--- src/rtl/astro_game_ctrl_pkg.sv ---
// Shared encodings and widths for the astro game-flow controller and its helpers.
package astro_game_ctrl_pkg;

   typedef enum logic [1:0] {
      QI      = 2'b00,
      QGAME_1 = 2'b01,
      QGAME_2 = 2'b10,
      QDONE   = 2'b11
   } state_e;

   localparam int SHOT_W = 4;
   localparam int TGT_W  = 3;
   localparam int BCD_W  = 4;

endpackage

--- src/rtl/astro_game_ctrl_bcd_counter2.sv ---
// Two-digit BCD incrementer that saturates at 99, with a synchronous clear.
// Kept generic so it can also back a high-score register.
module astro_game_ctrl_bcd_counter2
   import astro_game_ctrl_pkg::*;
(
   input  logic             clk_i,
   input  logic             reset_i,
   input  logic             clr_i,
   input  logic             inc_i,
   output logic [BCD_W-1:0] tens_o,
   output logic [BCD_W-1:0] ones_o
);

   logic [BCD_W-1:0] tens_q, tens_d;
   logic [BCD_W-1:0] ones_q, ones_d;
   logic             at_max;

   assign at_max = (tens_q == BCD_W'(9)) && (ones_q == BCD_W'(9));

   always_comb begin
      tens_d = tens_q;
      ones_d = ones_q;
      if (clr_i) begin
         tens_d = '0;
         ones_d = '0;
      end else if (inc_i && !at_max) begin
         if (ones_q == BCD_W'(9)) begin
            ones_d = '0;
            tens_d = tens_q + BCD_W'(1);
         end else begin
            ones_d = ones_q + BCD_W'(1);
         end
      end
   end

   always_ff @(posedge clk_i) begin
      if (reset_i) begin
         tens_q <= '0;
         ones_q <= '0;
      end else begin
         tens_q <= tens_d;
         ones_q <= ones_d;
      end
   end

   assign tens_o = tens_q;
   assign ones_o = ones_q;

endmodule

--- src/rtl/astro_game_ctrl.sv ---
// Game-flow controller: start edge detect, level FSM, shot budget, targets and score.
// Every output is a register; effects show up the cycle after the triggering input.
module astro_game_ctrl
   import astro_game_ctrl_pkg::*;
#(
   parameter int SHOTS_L1   = 8,
   parameter int SHOTS_L2   = 6,
   parameter int TARGETS_L1 = 1,
   parameter int TARGETS_L2 = 2
)(
   input  logic              clk,
   input  logic              reset,
   input  logic              start,
   input  logic              shot_fired,
   input  logic              hit,
   input  logic              bullet_done,
   output logic [1:0]        state,
   output logic              shoot_en,
   output logic              level_load,
   output logic [SHOT_W-1:0] shots_left,
   output logic [TGT_W-1:0]  targets_left,
   output logic [BCD_W-1:0]  score_tens,
   output logic [BCD_W-1:0]  score_ones,
   output logic              won
);

   state_e            state_q, state_d;
   logic              start_q;
   logic [SHOT_W-1:0] shots_q, shots_d;
   logic [TGT_W-1:0]  tgt_q, tgt_d;
   logic              won_q, won_d;
   logic              load_q, load_d;
   logic              en_q, en_d;
   logic              score_clr, score_inc;
   logic              start_rise, clear;

   assign start_rise = start & ~start_q;
   assign clear      = hit && (tgt_q == TGT_W'(1));

   always_comb begin
      state_d   = state_q;
      shots_d   = shots_q;
      tgt_d     = tgt_q;
      won_d     = won_q;
      load_d    = 1'b0;
      score_clr = 1'b0;
      score_inc = 1'b0;
      unique case (state_q)
         QI: begin
            if (start_rise) begin
               state_d   = QGAME_1;
               shots_d   = SHOT_W'(SHOTS_L1);
               tgt_d     = TGT_W'(TARGETS_L1);
               won_d     = 1'b0;
               load_d    = 1'b1;
               score_clr = 1'b1;
            end
         end
         QGAME_1, QGAME_2: begin
            if (shot_fired && shots_q != '0) shots_d = shots_q - SHOT_W'(1);
            if (hit) begin
               score_inc = 1'b1;
               if (tgt_q != '0) tgt_d = tgt_q - TGT_W'(1);
            end
            // A clearing hit outranks a loss; loss uses the pre-decrement budget.
            if (clear) begin
               if (state_q == QGAME_1) begin
                  state_d = QGAME_2;
                  shots_d = SHOT_W'(SHOTS_L2);
                  tgt_d   = TGT_W'(TARGETS_L2);
                  load_d  = 1'b1;
               end else begin
                  state_d = QDONE;
                  won_d   = 1'b1;
               end
            end else if (bullet_done && shots_q == '0) begin
               state_d = QDONE;
               won_d   = 1'b0;
            end
         end
         QDONE: begin
            if (!start) state_d = QI;
         end
         default: state_d = QI;
      endcase
      en_d = ((state_d == QGAME_1) || (state_d == QGAME_2)) && (shots_d != '0);
   end

   always_ff @(posedge clk) begin
      start_q <= start;
      if (reset) begin
         state_q <= QI;
         shots_q <= '0;
         tgt_q   <= '0;
         won_q   <= 1'b0;
         load_q  <= 1'b0;
         en_q    <= 1'b0;
      end else begin
         state_q <= state_d;
         shots_q <= shots_d;
         tgt_q   <= tgt_d;
         won_q   <= won_d;
         load_q  <= load_d;
         en_q    <= en_d;
      end
   end

   astro_game_ctrl_bcd_counter2 u_score (
      .clk_i   (clk),
      .reset_i (reset),
      .clr_i   (score_clr),
      .inc_i   (score_inc),
      .tens_o  (score_tens),
      .ones_o  (score_ones)
   );

   assign state        = state_q;
   assign shoot_en     = en_q;
   assign level_load   = load_q;
   assign shots_left   = shots_q;
   assign targets_left = tgt_q;
   assign won          = won_q;

endmodule
--- config.mk ---
export PLATFORM = ihp-sg13g2
export DESIGN_NAME = astro_game_ctrl
export DESIGN_NICKNAME = d
export VERILOG_FILES = /design/src/rtl/astro_game_ctrl_pkg.sv /design/src/rtl/astro_game_ctrl_bcd_counter2.sv /design/src/rtl/astro_game_ctrl.sv
export SDC_FILE = /design/constraint.sdc
export NUM_CORES = 1
export LEC_CHECK = 0
export BUFFER_PORTS_ARGS = -buffer_cell sg13g2_buf_2
export CAP_MARGIN = 25
export CORE_MARGIN = 20
export CORE_UTILIZATION = 45
export CTS_BUF_LIST = sg13g2_buf_2
export DETAILED_ROUTE_END_ITERATION = 8
export HOLD_SLACK_MARGIN = 0.03
export PLACE_DENSITY = 0.67
export RECOVER_POWER = 100
export SYNTH_ARGS = -nofsm -noshare
export SYNTH_HDL_FRONTEND = slang
export SYNTH_SLANG_ARGS = --single-unit
--- constraint.sdc ---
create_clock -name clk -period 2.25 [get_ports clk]
set_input_delay 0.225 -clock clk [delete_from_list [all_inputs] [get_ports clk]]
set_output_delay 0.225 -clock clk [all_outputs]
set_load 0.05 [all_outputs]
==> results of run 1 <==
## cells in the mapped netlist, types with 3 or more instances
cell	count	area [um^2]
a21oi_1	11	99.79
a221oi_1	4	58.06
a22oi_1	4	43.39
dfrbpq_1	21	1029
inv_1	8	43.55
nand2_1	6	43.55
nand2b_1	11	99.79
nand3_1	5	45.36
nor2_1	19	137.9
nor2b_1	9	81.65
nor3_2	3	48.99
nor4_1	3	32.66
nor4_2	3	65.32
o21ai_1	6	54.43
or2_1	3	27.22
xnor2_1	4	58.06
xor2_1	3	43.55
## where the power goes
part / total (uW) / internal [uW] / switching [uW]
clock network: 131 / 48.5 / 82.2
logic: 134 / 44.4 / 89.1
registers: 532 / 521 / 10.8
total: 796 / 614 / 182
## cell families (layout without fill, tap and decap cells)
logic type	count (synthesis)	count (layout)
compound gates	28	28
flops	21	21
buf+inv	13	44
mux	2	2
simple gates	75	75
xor+xnor	7	7
other cells	1	21
## state kept, by name (all words and copies together), names as in the netlist
register	cells
level_load	1
shoot_en	1
shots_left	4
start_q	1
state	2
targets_left	3
u_score.ones_o	4
u_score.tens_o	4
won	1
## area by class of cell
cell class | instances | area (um^2) | area share
Sequential cell | 21 | 1029 | 0.3913
Timing Repair Buffer | 28 | 210.5 | 0.08005
Inverter | 8 | 43.55 | 0.01656
Multi-Input combinational cell | 112 | 1132 | 0.4306
Tie cell | 21 | 152.4 | 0.05797
Clock buffer | 5 | 45.36 | 0.01725
Clock inverter | 3 | 16.33 | 0.006211
## routing by layer
metal | wire length, um | vias to the layer above | part of all wire
Metal1 | - | 601 | -
Metal2 | 2346 | 521 | 0.55
Metal3 | 1810 | 26 | 0.43
Metal4 | 91 | 0 | 0.021
Metal5 | 0 | - | 0
## metrics by stage
step                      total power (uW)  instance area (um^2)  instances
final                                796.1                  2629        198
after global routing                 826.9                  2629        198
after CTS                            807.3                  2722        198
after detailed placement             680.2                  2660        190
after global placement               677.2                  2660        190
after floorplan                      645.4                  2459        167
## worst max-delay path by stage
stage,depth (start not counted),to,startpoint
2_1_floorplan,5,shoot_en$_SDFF_PP0_,state[0]$_SDFF_PP0_
3_3_place_gp,5,shoot_en$_SDFF_PP0_,state[0]$_SDFF_PP0_
3_5_place_dp,5,shoot_en$_SDFF_PP0_,state[0]$_SDFF_PP0_
4_1_cts,5,shoot_en$_SDFF_PP0_,state[0]$_SDFF_PP0_
5_1_grt,5,u_score.tens_o[3]$_SDFFE_PP0P_,state[0]$_SDFF_PP0_
6_report,5,u_score.tens_o[3]$_SDFFE_PP0P_,state[0]$_SDFF_PP0_
==> metrics, run 1 <==
status=completed; Compound-Gate Fraction of Synth Area=0.1278; multiplexer share of the synthesized area=0.02432; Setup CP Type=flip-flop to flip-flop; max-fanout violation count=0; Die H=111.7 um; RSZ-0062 raised after global routing=no; Rows=18; Initial Util=0.4754; clock sink count=21; num tapcells=0; synthesized area per cell=15.74 um^2; largest family of logic cells by synthesized area=simple AND/OR/NAND/NOR gates; post-synthesis register bit count=21; Worst Reg-to-Reg Cells=5; CTS tree=built; first-pass GRT wire length=6.804 mm; Seq/Total Area, Yosys=0.4447; Filler cells=303; Hold Crit Start=start; commonest non-fill, non-tap cell in the layout=buf_1; reg2reg start=state[0]$_SDFF_PP0_; peak supply drop=0.002344 V; vias per cell=5.798; Hold Path End=start_q$_DFF_P_; H-tree depth=2; CP Capture Type=flip-flop; core box area=4866 um^2; Hold Buf Count CTS=0; Gate Count Post-Synth=147; Pleak=0.1434 uW; YS warnings=1; most common flop cell mapped by yosys=dfrbpq_1; CP delay by family, top=simple AND/OR/NAND/NOR gates; TritonRoute pass-1 iters=4; vias in the first global route=1091; synthesized area=2313 um^2; RePlAce Congestion=0.5088; area growth from synthesis to layout=13.65%; total gr overflow=0; fin worst setup slack=0.9583 ns; Cell Chain, Critical Path=xnor2_1, nor4_1, nand3_1, xor2_1, nor2_1; Clock Pin Slew Worst Setup and Hold Paths=0.07 ns; Worst Path Required=2.32 ns; DP Wirelength=3.463 mm; final hold violations=0; Final Cycle Share=0.5741; GRT Total Usage=0.04949; setup violators final=0; commonest cells after routing, fill and taps aside=buf_1, dfrbpq_1, tiehi; critical path fanouts, max=8; GR Util Metal2=0.1307; Slowest cell on crit path=nor4_1; fin util=0.5403; post-route ant nets=0; Post-Route Setup TNS=0 ns; crit-path max cell delay=0.30 ns; Max Cap Viol=0; Root Driver=buf_2; wire length per cell=21.45 um; DP Worst Slack=1.038 ns; RR Endpoint=u_score.tens_o[3]$_SDFFE_PP0P_; Yosys cell types=33; cts repair resizes=0; Max Clock Freq=774.2 MHz; Metal4 global-route usage=0; IO buf count=25; CTS buffer count=5; simple-gate portion of the synthesized area=0.3169; pwr/cell area=302.8 nW/um^2; total wire length=4.248 mm; chip width=111.7 um; DRC violations left=0; antenna fix cells=0; final layout net count=203; worst-skew pair later-pin latency=0.20 ns; Slew headroom=0.8262; startpoint types=flip-flop; WHS=0.1430 ns; layout cell share with drive strength beyond 1=0.06566; die area=12480 um^2; Final min period=1.292 ns; busiest grt layer=Metal2; Max Slew Vio Count=0; Data arrival, critical path=1.36 ns; xor/xnor share of the synthesized area=0.04392; clock skew=0.01150 ns; Hold Path Depth=1; largest net degree at the start of global routing=9; worst-margin pin slew=0.4357 ns; Max clock buf depth=2; 1st-iter DRT viols=68; setup bufs post-CTS=0; r2r setup slk=0.96 ns; num ports=26; class of the worst hold path=primary input to flip-flop; via count=1148; worst path buffer plus inverter count=0; Metal3 usage=0.07475; initial antenna violation count=0
No activity file was read; power rests on OpenSTA's default activity.
==> inputs of run 2 (changes only) <==
Settings changed: PLACE_DENSITY 0.67 to 0.7.
Clock period 2.25 ns to 1.04 ns, I/O delays scaled along.
==> metrics, run 2 (synthesis results as in run 1) <==
failing checks=setup timing; wire length per cell=21.13 um (was 21.45 um); CTS tree=built (unchanged); initial antenna violation count=0 (unchanged); GRT Total Usage=0.05360 (was 0.04949); Data arrival, critical path=1.13 ns (was 1.36 ns); Max Slew Vio Count=0 (unchanged); vias per cell=5.422 (was 5.798); Setup CP Type=flip-flop to flip-flop (unchanged); fin worst setup slack=-0.008032 ns (was 0.9583 ns); Max Cap Viol=0 (unchanged); DRC violations left=0 (unchanged); final layout net count=230 (was 203); core box area=4866 um^2 (unchanged); CP Capture Type=flip-flop (unchanged); num ports=26 (unchanged); final hold violations=0 (unchanged); worst-skew pair later-pin latency=0.20 ns (about the same); Hold Crit Start=hit (was start); Max Clock Freq=954.2 MHz (was 774.2 MHz); Final Cycle Share=1.008 (was 0.5741); total gr overflow=0 (unchanged); critical path fanouts, max=6 (was 8); post-route ant nets=0 (unchanged); fin util=0.6141 (was 0.5403); layout cell share with drive strength beyond 1=0.2444 (was 0.06566); Clock Pin Slew Worst Setup and Hold Paths=0.06 ns (was 0.07 ns); commonest non-fill, non-tap cell in the layout=buf_1 (unchanged); worst path buffer plus inverter count=0 (unchanged); total wire length=4.755 mm (was 4.248 mm); RSZ-0062 raised after global routing=yes (was no); clock sink count=21 (unchanged); Worst Path Required=1.12 ns (was 2.32 ns); Tot Pwr=1806 uW (was 796.1 uW); Root Driver=buf_2 (unchanged); Rows=18 (unchanged); Initial Util=0.4754 (unchanged); 1st-iter DRT viols=91 (was 68); IO buf count=25 (unchanged); CP delay by family, top=simple AND/OR/NAND/NOR gates (unchanged); Max clock buf depth=2 (unchanged); worst-margin pin slew=0.2308 ns (was 0.4357 ns); Slowest cell on crit path=dfrbpq_2 (was nor4_1); vias in the first global route=1137 (was 1091); class of the worst hold path=primary input to flip-flop (unchanged); first-pass GRT wire length=7.228 mm (was 6.804 mm); Worst Setup SP=state[0]$_SDFF_PP0_ (unchanged); RePlAce Congestion=0.4728 (was 0.5088); CTS buffer count=5 (unchanged); status=finished with violations (was completed); antenna fix cells=0 (unchanged); pwr/cell area=604.3 nW/um^2 (was 302.8 nW/um^2); Filler cells=279 (was 303); crit-path max cell delay=0.23 ns (was 0.30 ns); reg2reg start=state[0]$_SDFF_PP0_ (unchanged); commonest cells after routing, fill and taps aside=buf_1, buf_2, tiehi (was buf_1, dfrbpq_1, tiehi); finished layout cell area=2988 um^2 (was 2629 um^2); Post-DP Area=2789 um^2 (was 2660 um^2); setup violators final=2 (was 0); chip width=111.7 um (unchanged); startpoint types=flip-flop (unchanged); TritonRoute pass-1 iters=4 (unchanged); area growth from synthesis to layout=29.18% (was 13.65%); dpl cells=204 (was 190); DP Wirelength=3.737 mm (was 3.463 mm); H-tree depth=2 (unchanged); clock skew=0.004672 ns (was 0.01150 ns); peak supply drop=0.006345 V (was 0.002344 V); max-fanout violation count=0 (unchanged); Cell Chain, Critical Path=xor2_1, nand3_1, nor2_2, mux2_1, a21oi_2 (was xnor2_1, nor4_1, nand3_1, xor2_1, nor2_1); via count=1220 (was 1148); Final min period=1.048 ns (was 1.292 ns); Slew headroom=0.9080 (was 0.8262); die area=12480 um^2 (unchanged); largest net degree at the start of global routing=9 (unchanged); Die H=111.7 um (unchanged); Non-Filler Instances=225 (was 198); Pleak=0.1276 uW (was 0.1434 uW); num tapcells=0 (unchanged)
-- run 2: worst paths after layout --
| check | end | slack, ns | cells past startpoint |
|---|---|---|---|
| min reg2reg | targets_left[2]$_SDFFE_PP0P_ | 0.31 | 2 |
| min | u_score.tens_o[0]$_SDFFE_PP0P_ | 0.20 | 5 |
| max | u_score.ones_o[3]$_SDFFE_PP0P_ | -0.008 | 5 |
| max reg2reg | u_score.ones_o[3]$_SDFFE_PP0P_ | -0.008 | 5 |
-- run 2: worst register-to-register path, delay by kind of cell, from the launching register on --
kind	cells	stage delay, ns
simple gates	2	0.30
flops	1	0.23
mux	1	0.18
xor+xnor	1	0.16
compound gates	1	0.06
-- run 2: timing repair --
| item | 4_1_cts | 5_1_grt |
|---|---|---|
| gates resized for setup | 1 | 10 |
| pin swaps | 4 | 10 |
| hold buffers | 1 | 1 |
| endpoints found under the setup margin | 5 | 16 |
| hold endpoints to repair | 1 | 1 |
| cloned | 0 | 0 |
| setup buffers | 3 | 8 |
-- run 2: power by group --
part           total (uW)  switching (uW)  internal [uW]
Combinational         363             219            144
Sequential           1150            18.8           1130
Clock                 289             184            105
-- run 2: area by class of cell --
cell class                      instances  area (um^2)  area share
Inverter                                8        43.55     0.01457
Timing Repair Buffer                   55        453.6      0.1518
Tie cell                               21        152.4     0.05100
Sequential cell                        21         1056      0.3534
Clock buffer                            5        45.36     0.01518
Multi-Input combinational cell        112         1221      0.4086
Clock inverter                          3        16.33    0.005464
-- run 2: per-layer routing --
metal | GRT usage | up-vias | wire length, um
Metal2 | 0.1484 | 543 | 2765
Metal4 | 0 | 0 | 103
Metal3 | 0.07592 | 22 | 1885
Metal1 | - | 655 | -
Metal5 | 0 | - | 0
-- run 2: through the flow --
stage	hold slack [ns]	worst slack, ns	setup TNS, ns
floorplan	0.1362	-0.03490	-0.07111
global placement	0.2200	0.01872	0
detailed placement	0.2252	-0.01866	-0.02483
CTS	0.03885	-0.02314	-0.03621
global route	0.1828	-0.08492	-0.5076
finish	0.1953	-0.008032	-0.008794
